File: src/rtl/hazard_stall_ctrl.sv
// Pipeline sequencing controller: load-use stalls, branch flushes and a
// wait-state FSM that freezes the pipe during multi-cycle data-memory accesses.
//
// state    | meaning
// RUN      | normal issue, memory access completes same cycle or enters MEM_WAIT
// MEM_WAIT | data memory busy, pipe frozen, wcnt counts wait cycles
// ERR      | memory timeout, pipe frozen until reset, mem_err set
module hazard_stall_ctrl #(
  parameter int REG_AW   = 5,
  parameter int MAX_WAIT = 15,
  parameter int WAIT_W   = 4,
  parameter int CNT_W    = 16
) (
  input  logic              clk,
  input  logic              rst_n,
  input  logic [REG_AW-1:0] id_rs1,
  input  logic [REG_AW-1:0] id_rs2,
  input  logic              id_uses_rs2,
  input  logic [REG_AW-1:0] ex_rd,
  input  logic              ex_memread,
  input  logic              ex_branch_taken,
  input  logic              mem_access,
  input  logic              dmem_ready,
  output logic              pc_write,
  output logic              ifid_write,
  output logic              idex_bubble,
  output logic              ifid_flush,
  output logic              idex_flush,
  output logic              pipe_freeze,
  output logic              dmem_req,
  output logic              mem_err,
  output logic [CNT_W-1:0]  stall_cycles
);

  localparam logic [1:0] RUN      = 2'd0;
  localparam logic [1:0] MEM_WAIT = 2'd1;
  localparam logic [1:0] ERR      = 2'd2;

  localparam logic [WAIT_W-1:0] WAIT_LIMIT = WAIT_W'(MAX_WAIT);

  logic [1:0]        state;
  logic [WAIT_W-1:0] wcnt;
  logic              load_use;
  logic              frz;

  assign load_use = ex_memread && (ex_rd != '0) &&
                    ((ex_rd == id_rs1) || (id_uses_rs2 && (ex_rd == id_rs2)));

  assign frz = ((state == RUN) && mem_access && !dmem_ready) ||
               ((state == MEM_WAIT) && !dmem_ready) ||
               (state == ERR);

  // Reset overrides the output decode so the pipe sees NOPs while rst_n is low.
  always_comb begin
    pc_write    = 1'b1;
    ifid_write  = 1'b1;
    idex_bubble = 1'b0;
    ifid_flush  = 1'b0;
    idex_flush  = 1'b0;
    pipe_freeze = 1'b0;
    dmem_req    = mem_access && (state != ERR);
    if (!rst_n) begin
      pc_write    = 1'b0;
      ifid_write  = 1'b0;
      idex_bubble = 1'b1;
      ifid_flush  = 1'b1;
      idex_flush  = 1'b1;
      dmem_req    = 1'b0;
    end else if (frz) begin
      pipe_freeze = 1'b1;
      pc_write    = 1'b0;
      ifid_write  = 1'b0;
    end else if (ex_branch_taken) begin
      ifid_flush = 1'b1;
      idex_flush = 1'b1;
    end else if (load_use) begin
      pc_write    = 1'b0;
      ifid_write  = 1'b0;
      idex_bubble = 1'b1;
    end
  end

  always_ff @(posedge clk or negedge rst_n) begin
    if (!rst_n) begin
      state   <= RUN;
      wcnt    <= '0;
      mem_err <= 1'b0;
    end else begin
      case (state)
        RUN: begin
          if (mem_access && !dmem_ready) begin
            state <= MEM_WAIT;
            wcnt  <= WAIT_W'(1);
          end
        end
        MEM_WAIT: begin
          if (dmem_ready) begin
            state <= RUN;
            wcnt  <= '0;
          end else if (wcnt == WAIT_LIMIT) begin
            state   <= ERR;
            mem_err <= 1'b1;
          end else begin
            wcnt <= wcnt + WAIT_W'(1);
          end
        end
        ERR: begin
          state   <= ERR;
          mem_err <= 1'b1;
        end
        default: begin
          state <= RUN;
          wcnt  <= '0;
        end
      endcase
    end
  end

  always_ff @(posedge clk or negedge rst_n) begin
    if (!rst_n) begin
      stall_cycles <= '0;
    end else if (!pc_write && (stall_cycles != '1)) begin
      stall_cycles <= stall_cycles + CNT_W'(1);
    end
  end

endmodule
File: config.mk
export PLATFORM = asap7
export DESIGN_NAME = hazard_stall_ctrl
export DESIGN_NICKNAME = d
export VERILOG_FILES = /design/src/rtl/hazard_stall_ctrl.sv
export SDC_FILE = /design/constraint.sdc
export NUM_CORES = 1
export LEC_CHECK = 0
export BUFFER_PORTS_ARGS = -buffer_cell BUFx2_ASAP7_75t_R
export CAP_MARGIN = 10
export CORE_AREA = 1 1 11.9 6.7
export CORNER = BC
export DETAILED_ROUTE_END_ITERATION = 7
export DIE_AREA = 0 0 12.9 7.7
export SYNTH_ARGS = -nofsm -noshare
export SYNTH_HDL_FRONTEND = slang
export SYNTH_SLANG_ARGS = --single-unit
File: constraint.sdc
# times in ps, capacitances in fF
create_clock -name clk -period 300 [get_ports clk]
set_clock_uncertainty 15 [all_clocks]
set_input_delay 15 -clock clk [delete_from_list [all_inputs] [get_ports clk]]
set_output_delay 15 -clock clk [all_outputs]
set_load 0.5 [all_outputs]
==> run_results.csv, run 1 <==
group,metric,value,unit
status,status,"complete, no violations",
power_and_ir_drop,power_density,14700,mW/mm^2
power_and_ir_drop,p_leak,14.3,nW
worst_setup_path,worstPathArrival,297,ps
route,viasPerCell,5.71,
synth,synth_cell_types,29,
power_and_ir_drop,p_switching,0.120,mW
worst_setup_path,crit_type,"reg -> reg",
synth,synth_area_per_cell,0.141,um^2
cts,hold_buffers,6,
grt,grt_max_degree,28,
floorplan,coreArea,58.6,um^2
floorplan,initial_core_util,34.7,%
sta,fmax,3520,MHz
worst_setup_path,cp_common_cell,"OR5x1",
sta,min_period_over_period,94.6,%
worst_setup_path,path_max_fanout,14,
synth,netlist_area,20.4,um^2
cts,numCtsBuffers,3,
worst_setup_path,end_kind,"flop",
placement,dp_hpwl,304,um
floorplan,die_h,7.70,um
synth,seq_area_frac_synth,42.8,%
cts,clk_pin_slew,18,ps
grt,grt_pass1_vias,1524,
cts,post_cts_resized,0,
worst_setup_path,crit_required,313,ps
worst_setup_path,reg2reg_from,"stall_cycles[3]",
sta,hold_viol_final,0,
power_and_ir_drop,p_clk_share,21.0,%
grt,gr-usage-all-layers,4.80,%
synth,post-synth-top-count-cell,"INVx1",
placement,place_ws,20.3,ps
final_layout,area_delta_synth_final,31.7,%
synth,synth_common_cells,"30 x INVx1, 23 x DFFASRHQNx1, 16 x XNOR2x2, 10 x OA21x2, 9 x OR3x1",
synth,yosysTopAreaCell,"DFFASRHQNx1",
synth,ys.flop_type,"DFFASRHQNx1",
route,drtIter0Drc,36,
worst_setup_path,startpoint,"stall_cycles[3]",
cts,cts_sinks,23,
cts,max-clock-path-buffers,2,
sta,fin_ws,16.3,ps
synth,yosys_warnings,1,
synth,synth_area_leaders,"DFFASRHQNx1 43%, XNOR2x2 13%, INVx1 6.4%, OA21x2 5.0%, OR3x1 3.9%",
cts,insertion_delay,40,ps
floorplan,rows,20,
floorplan,die_area,99.3,um^2
sta,setup-tns-final,0,ps
cts,cts_tree,"done",
cts,htreeDepth,1,
sta,slew_headroom,80.2,%
placement,dp.cells,252,
route,wl_m3,185,um
placement,port_buffers,45,
grt,grt_pass1_wl,621,um
synth,syn_inst,144,
floorplan,ios,46,
synth,ys_ff_latch,23,
power_and_ir_drop,p_seq_share,41.8,%
worst_setup_path,critPathMaxStageDelay,48,ps
sta,rsz0062_at_grt,"false",
route,dr_wl_m4,26,um
worst_setup_path,crit_chain,"OR5x1 > OR4x2 > OR4x1 > NOR2x1 > AO21x2 > OR5x1 > XNOR2x2",
sta,period_minus_slack,284,ps
final_layout,post-route-util,45.7,%
cts,cts_root_buf,"BUFx4",
route,num_vias,1496,
final_layout,fillers,328,
cts,cts_setup_buffers,0,
worst_setup_path,slowest_stage,"DFFASRHQNx1",
sta,slew_violations,0,
power_and_ir_drop,swShare,30.4,%
grt,grt.overflow.total,0,
power_and_ir_drop,p_int,0.274,mW
route,wl_per_cell,1.43,um
sta,tightest_slew,63.5,ps
power_and_ir_drop,power,0.394,mW
worst_setup_path,startpoint_type,"flop",
route,drt_first_pass_iters,3,
placement,gp_congestion,0.519,
worst_hold_path,hold_class,"in -> async",
route,drc,0,
route,wl,374,um
power_and_ir_drop,ir_worst_vdd,0.00707,V
power_and_ir_drop,combPwrFrac,37.2,%
final_layout,nNetsFinal,245,
final_layout,final_cells,262,
synth,synth_top_area_share,42.8,%
sta,setup_violations,0,
route,wl_m2,140,um
final_layout,drive_above_1_share,44.6,%
synth,async_flop_share,100,%
job,max_cap_violations,0,
final_layout,diodes,0,
floorplan,die_x,12.9,um
route,ant_nets,0,
==> power groups by stage <==
stage | clock [mW] | sequential [mW] | combinational [mW]
floorplan | 0 | 0.169 | 0.0871
global placement | 0 | 0.168 | 0.145
detailed placement | 0 | 0.168 | 0.147
CTS | 0.0849 | 0.165 | 0.148
global route | 0.0878 | 0.167 | 0.154
finish | 0.0828 | 0.165 | 0.147
==> logic make-up after synthesis <==
kind of cell	Yosys count	synth area share, %
xor gates and xnor gates	18	14.3
buffers and inverters	34	8.24
other	1	0.215
and+or+nand+nor	42	20.0
DFF	23	42.8
AOI/OAI and AO/OA	26	14.4
==> layout make-up <==
| cell class | count | area, um^2 | share of cell area (%) |
|---|---|---|---|
| multi-input combinational | 86 | 9.91 | 37.0 |
| sequential | 23 | 8.72 | 32.5 |
| timing repair buffer | 56 | 4.16 | 15.5 |
| inverter | 30 | 1.31 | 4.89 |
| tap | 40 | 1.17 | 4.35 |
| tie | 23 | 1.01 | 3.75 |
| clock buffer | 4 | 0.539 | 2.01 |
==> metrics by stage <==
step | hold slack (ps) | instance area [um^2]
6_report | 0.453 | 26.8
5_1_grt | 1.58 | 26.8
4_1_cts | 0.263 | 26.8
3_5_place_dp | 20.9 | 25.8
3_3_place_gp | 20.8 | 25.8
2_1_floorplan | -16.9 | 21.3
==> state kept, by name, summed over array words and instances, names as in the netlist <==
| name | count |
|---|---|
| stall_cycles | 16 |
| mem_err | 1 |
| state | 2 |
| wcnt | 4 |
==> cell usage in the layout, fill, tap and decap left out, drive strengths merged <==
cell,netlist,routed
OA211,2,2
OA21,10,10
NOR2,8,8
AOI22,1,1
AND2,5,5
AND4,1,1
OR4,7,7
OA22,1,1
BUF,4,60
OA222,1,1
AO21,3,3
OR3,9,9
NOR3,2,2
OR2,2,2
DFFASRHQN,23,23
OR5,3,3
AO32,1,1
OAI21,6,6
TIEHI,1,23
AOI21,1,1
XNOR2,18,18
NAND2,2,2
AND5,1,1
AND3,2,2
INV,30,30
==> critical path, delay by kind of cell (launching register included) <==
| kind | cells | cell delay (ps) |
|---|---|---|
| AO/OA/AOI/OAI | 1 | 28 |
| XOR/XNOR | 1 | 21 |
| flip-flops | 1 | 48 |
| AND/OR/NAND/NOR | 5 | 157 |
==> layer usage <==
metal	vias to the layer above	global-route usage, %	part of all wire [%]
M3	65	10.0	49
M7	-	0	0
M6	0	0	0
M4	32	2.03	7.0
M2	797	9.55	37
M5	0	1.90	5.6
M1	602	-	-
==> path summary, 6_finish.rpt <==
path	to	slack, ps	cells after the start
worst max-delay path	stall_cycles[4]	16	7
worst min-delay path	stall_cycles[15]	0.5	4
max in group asynchronous	stall_cycles[13]	229	5
worst max register to register	stall_cycles[4]	16	7
min in group clk	state[0]	6	4
worst min register to register	stall_cycles[14]	29	1
(Power assumes the default switching activity.)
==> run 2: changes to the inputs <==
Settings changed: CORE_AREA 1 1 11.9 6.7 to 3 3 13.9 8.7, CTS_BUF_LIST set to BUFx2_ASAP7_75t_R BUFx4_ASAP7_75t_R BUFx8_ASAP7_75t_R, DIE_AREA 0 0 12.9 7.7 to 0 0 16.9 11.7, SLEW_MARGIN set to 25.
==> run_results.csv, run 2 (synthesized netlist as in run 1, its figures left out) <==
group,metric,value,unit
floorplan,die_area,198,um^2
final_layout,final_cells,263,
worst_hold_path,hold_class,"in -> reg",
worst_setup_path,startpoint_type,"flop",
worst_setup_path,end_kind,"flop",
grt,grt.overflow.total,0,
worst_setup_path,slowest_stage,"DFFASRHQNx1",
cts,cts_setup_buffers,0,
cts,max-clock-path-buffers,2,
sta,tightest_slew,70.8,ps
final_layout,multi_input_area,9.91,um^2
sta,min_period_over_period,90.6,%
placement,dp.cells,253,
placement,port_buffers,45,
sta,rsz0062_at_grt,"false",
cts,cts_sinks,23,
power_and_ir_drop,p_leak,14.3,nW
final_layout,reg_top3,"stall_cycles: 16 flops, wcnt: 4 flops, state: 2 flops",
cts,htreeDepth,1,
floorplan,rows,20,
grt,grt_max_degree,28,
grt,grt_pass1_wl,744,um
job,max_cap_violations,0,
worst_setup_path,worstPathArrival,284,ps
cts,numCtsBuffers,3,
final_layout,drive_above_1_share,44.8,%
worst_setup_path,path_max_fanout,14,
power_and_ir_drop,ir_worst_vdd,0.00658,V
route,drc,0,
route,num_vias,1501,
worst_setup_path,crit_required,313,ps
floorplan,die_h,11.7,um
route,drtIter0Drc,20,
floorplan,die_x,16.9,um
sta,hold_viol_final,0,
placement,place_area,25.9,um^2
sta,slew_headroom,77.9,%
final_layout,fillers,335,
sta,slew_violations,0,
floorplan,initial_core_util,34.7,%
final_layout,top_register,"stall_cycles",
worst_setup_path,crit_chain,"OR5x1 > OR4x2 > OR4x1 > NOR2x1 > AO21x2 > OR5x1 > XNOR2x2",
cts,cts_root_buf,"BUFx4",
power_and_ir_drop,power_density,14100,mW/mm^2
final_layout,diodes,0,
cts,clk_pin_slew,19,ps
cts,post_cts_resized,0,
final_layout,regArea,8.72,um^2
final_layout,largest_reg_flops,16,
worst_setup_path,critPathMaxStageDelay,47,ps
sta,setup-tns-final,0,ps
final_layout,fin_area,26.8,um^2
cts,insertion_delay,40,ps
route,ant_nets,0,
cts,cts_tree,"done",
status,status,"complete, no violations",
sta,period_minus_slack,272,ps
final_layout,final_cell_mix,"51 x BUFx2, 30 x INVx1, 23 x DFFASRHQNx1, 23 x TIEHIx1, 16 x XNOR2x2",
route,wl,470,um
grt,gr-usage-all-layers,2.95,%
final_layout,nNetsFinal,246,
route,viasPerCell,5.71,
sta,fmax,3680,MHz
grt,grt_pass1_vias,1558,
floorplan,ios,46,
final_layout,area_delta_synth_final,31.4,%
floorplan,coreArea,58.6,um^2
cts,hold_buffers,5,
route,drt_first_pass_iters,3,
worst_setup_path,crit_type,"reg -> reg",
placement,dp_hpwl,403,um
sta,setup_violations,0,
worst_setup_path,cp_common_cell,"OR5x1",
final_layout,final_common_cell,"BUFx2",
route,wl_per_cell,1.79,um
placement,gp_congestion,0.511,
[run 2: cell count changes in the layout (fill, tap and decap cells not counted), sizes merged]
cell,change
INV,+1
[run 2: final cells by class]
| type | count | area share [%] |
|---|---|---|
| clock buffers | 3 | 1.14 |
| clock inverters | 1 | 0.327 |
| inverters | 30 | 4.90 |
| multi-input cells | 86 | 37.1 |
| flip-flops and latches | 23 | 32.6 |
| well taps | 40 | 4.36 |
| tie cells | 23 | 3.76 |
| repair buffers | 57 | 15.9 |
[run 2: worst paths after layout]
kind                                       start               end  slack [ps]  cells after the start
min in group asynchronous                  rst_n           wcnt[2]           8                      5
worst max-delay path             stall_cycles[3]   stall_cycles[4]          28                      7
worst min-delay path                  mem_access          state[0]           7                      4
max in group asynchronous                  rst_n          state[0]         240                      5
worst min register to register  stall_cycles[15]  stall_cycles[14]          28                      1
worst max register to register   stall_cycles[3]   stall_cycles[4]          28                      7
[run 2: where the power goes]
part	internal [mW]	total [mW]	leakage, nW	switching [mW]
clock network	0.0263	0.0642	0.294	0.0379
logic	0.0898	0.148	11.3	0.0582
registers	0.138	0.165	2.68	0.0264
total	0.254	0.377	14.3	0.122
[run 2: layer usage]
metal	GRT usage, %	vias to the layer above	wire (um)
M1	-	605	-
M2	4.99	797	152
M3	5.85	68	219
M4	2.19	31	60
M5	1.49	0	38
M6	0	0	0
M7	0	-	0
[run 2: critical path: cells and delay by family (launching register included)]
family | cells | cell delay (ps)
AOI/OAI and AO/OA | 1 | 28
xor gates and xnor gates | 1 | 21
and+or+nand+nor | 5 | 146
DFF | 1 | 47
[run 2: metrics by stage]
stage / power (mW) / utilization, % / hold WS, ps / setup WS [ps]
final: 0.377 / 45.6 / 6.74 / 28.3
after global routing: 0.395 / 45.6 / 6.96 / 20.6
after global placement: 0.316 / 44.2 / 21.0 / 34.9
after floorplan: 0.256 / - / -16.9 / 23.9
after detailed placement: 0.318 / 44.2 / 21.3 / 30.7
after CTS: 0.383 / 45.5 / 1.63 / 27.2
==> run 3: changes to the inputs <==
--- a/config.mk
+++ b/config.mk
@@ -6,11 +6,15 @@
 export NUM_CORES = 1
 export LEC_CHECK = 0
+export ABC_AREA = 1
 export BUFFER_PORTS_ARGS = -buffer_cell BUFx2_ASAP7_75t_R
 export CAP_MARGIN = 10
-export CORE_AREA = 3 3 13.9 8.7
+export CELL_PAD_IN_SITES_DETAIL_PLACEMENT = 0
+export CELL_PAD_IN_SITES_GLOBAL_PLACEMENT = 1
+export CORE_AREA = 3 3 16.3 9.9
 export CORNER = BC
 export CTS_BUF_LIST = BUFx2_ASAP7_75t_R BUFx4_ASAP7_75t_R BUFx8_ASAP7_75t_R
 export DETAILED_ROUTE_END_ITERATION = 7
-export DIE_AREA = 0 0 16.9 11.7
+export DIE_AREA = 0 0 19.3 12.9
+export PLACE_DENSITY_LB_ADDON = 0.1
 export SLEW_MARGIN = 25
 export SYNTH_ARGS = -nofsm -noshare
--- a/constraint.sdc
+++ b/constraint.sdc
@@ -4,3 +4,3 @@
 set_input_delay 15 -clock clk [delete_from_list [all_inputs] [get_ports clk]]
 set_output_delay 15 -clock clk [all_outputs]
-set_load 0.5 [all_outputs]
+set_load 1 [all_outputs]
==> run_results.csv, run 3 <==
group,metric,value,unit
worst_setup_path,path_max_fanout,8,
cts,numCtsBuffers,3,
floorplan,ios,46,
cts,clk_pin_slew,20,ps
final_layout,top_register,"stall_cycles",
route,drt_first_pass_iters,3,
worst_setup_path,crit_type,"reg -> reg",
cts,cts_root_buf,"BUFx4",
cts,post_cts_resized,0,
route,wl_m3,283,um
cts,cts_sinks,23,
route,num_vias,1934,
synth,yosysTopAreaCell,"DFFASRHQNx1",
synth,syn_inst,217,
power_and_ir_drop,ir_worst_vdd,0.00168,V
final_layout,final_common_cell,"BUFx2",
worst_setup_path,reg2reg_slack,48,ps
route,ant_nets,0,
final_layout,reg_top3,"stall_cycles: 16 flops, wcnt: 4 flops, state: 2 flops",
cts,cts_tree,"done",
cts,max-clock-path-buffers,2,
final_layout,final_cells,336,
sta,min_period_over_period,84.1,%
sta,hold_viol_final,0,
sta,tightest_slew,92.7,ps
power_and_ir_drop,power_density,4920,mW/mm^2
worst_setup_path,end_kind,"flop",
cts,htreeDepth,1,
placement,place_area,35.2,um^2
synth,seq_area_frac_synth,28.6,%
route,viasPerCell,5.76,
sta,holdWs,2.38,ps
final_layout,area_delta_synth_final,17.8,%
worst_setup_path,startpoint_type,"flop",
worst_setup_path,worstPathArrival,267,ps
route,drc,0,
final_layout,diodes,0,
final_layout,nNetsFinal,311,
floorplan,coreArea,85.7,um^2
synth,synth_common_cells,"40 x INVx1, 23 x DFFASRHQNx1, 22 x NAND2x1, 19 x NOR2x1, 17 x OAI21x1",
grt,busiest_layer,"M2",
grt,grt.overflow.total,0,
cts,hold_buffers,4,
synth,netlist_area,30.5,um^2
power_and_ir_drop,p_leak,21.3,nW
route,drtIter0Drc,24,
final_layout,fin_area,35.9,um^2
route,wl_m2,229,um
status,status,"complete, no violations",
grt,gr-usage-all-layers,3.17,%
synth,ys.flop_type,"DFFASRHQNx1",
synth,synth_top_area_share,28.6,%
floorplan,rows,24,
floorplan,die_area,249,um^2
floorplan,die_x,19.3,um
cts,insertion_delay,41,ps
sta,slew_headroom,71.0,%
synth,post-synth-top-count-cell,"INVx1",
synth,synth_cell_types,30,
floorplan,die_h,12.9,um
sta,setup_violations,0,
placement,dp.cells,327,
placement,dp_hpwl,533,um
grt,grt_pass1_wl,978,um
sta,rsz0062_at_grt,"false",
synth,ys_ff_latch,23,
grt,grt_util_m3,5.92,%
worst_hold_path,hold_class,"in -> reg",
sta,slew_violations,0,
route,dr_wl_m4,70,um
cts,cts_setup_buffers,0,
route,wl_per_cell,1.88,um
synth,yosys_warnings,1,
final_layout,largest_reg_flops,16,
synth,synth_area_leaders,"DFFASRHQNx1 29%, NAND3x2 11%, XOR2x2 7.4%, OAI21x1 6.5%, NAND2x1 6.3%",
final_layout,drive_above_1_share,39.2,%
synth,synth_area_per_cell,0.140,um^2
grt,grtUsagem4,2.21,%
synth,async_flop_share,100,%
worst_setup_path,crit_required,314,ps
job,max_cap_violations,0,
route,wl,631,um
sta,period_minus_slack,252,ps
final_layout,final_cell_mix,"51 x BUFx2, 40 x INVx1, 23 x DFFASRHQNx1, 23 x TIEHIx1, 22 x NAND2x1",
grt,grt_max_degree,26,
grt,grt_pass1_vias,1874,
placement,gp_congestion,0.500,
sta,setup-tns-final,0,ps
floorplan,initial_core_util,35.6,%
placement,port_buffers,45,
sta,fmax,3960,MHz
grt,m2_usage,6.12,%
## run 3: cell count changes after synthesis, sizes merged, moves of 6 or more
| cell | delta |
|---|---|
| OAI21 | +11 |
| OA21 | -6 |
| INV | +13 |
| NAND3 | +17 |
| NAND2 | +30 |
| NOR2 | +13 |
| XNOR2 | -16 |
| XOR2 | +14 |
| OR3 | -9 |
## run 3: kinds of logic (layout without fill, tap and decap cells)
group	Yosys count	after routing	synth area share (%)
buffers and inverters	51	100	10.6
AND/OR/NAND/NOR	86	86	37.4
other	1	23	0.143
AO/OA/AOI/OAI	40	40	14.8
XOR/XNOR	16	16	8.42
flip-flops	23	23	28.6
## run 3: path summary, 6_finish.rpt
kind,to,cells past startpoint,from
worst max-delay path,stall_cycles[11],7,stall_cycles[0]
worst min-delay path,wcnt[3],4,mem_access
worst max register to register,stall_cycles[11],7,stall_cycles[0]
worst min register to register,mem_err,1,mem_err
max in group asynchronous,wcnt[0],5,rst_n
min in group asynchronous,stall_cycles[4],5,rst_n
## run 3: stage by stage
| stage | util, % | power [mW] | worst slack [ps] |
|---|---|---|---|
| after CTS | 41.8 | 0.178 | 49.6 |
| after global routing | 41.9 | 0.184 | 37.0 |
| after detailed placement | 41.0 | 0.111 | 52.7 |
| final | 41.9 | 0.177 | 47.6 |
| after global placement | 41.0 | 0.111 | 55.1 |
| after floorplan | - | 0.0973 | 72.8 |
## run 3: worst max-delay path, cell delays in order (launching register included)
cell and delay (ps):
DFFASRHQNx1 64, NOR3x2 23, NAND3x2 22, NOR3x2 22
NAND3x2 34, BUFx6f 29, NAND3x2 11, NAND2x2 9
## run 3: metal layers
layer,vias to the layer above,part of all wire (%)
M7,-,0
M2,1034,36
M5,0,7.6
M1,782,-
M6,0,0
M3,76,45
M4,42,11
## run 3: area by class of cell
class,instances,area (um^2)
clock buffers,4,0.379
fillers,456,49.8
tie cells,23,1.01
flip-flops and latches,23,8.72
multi-input cells,142,18.5
well taps,48,1.40
repair buffers,53,3.97
inverters,43,1.95
## run 3: power breakdown
part           switching [mW]  internal (mW)  total, mW
logic                  0.0195         0.0157     0.0352
registers                   0         0.0748     0.0748
clock network          0.0382         0.0285     0.0667
total                  0.0577          0.119      0.177
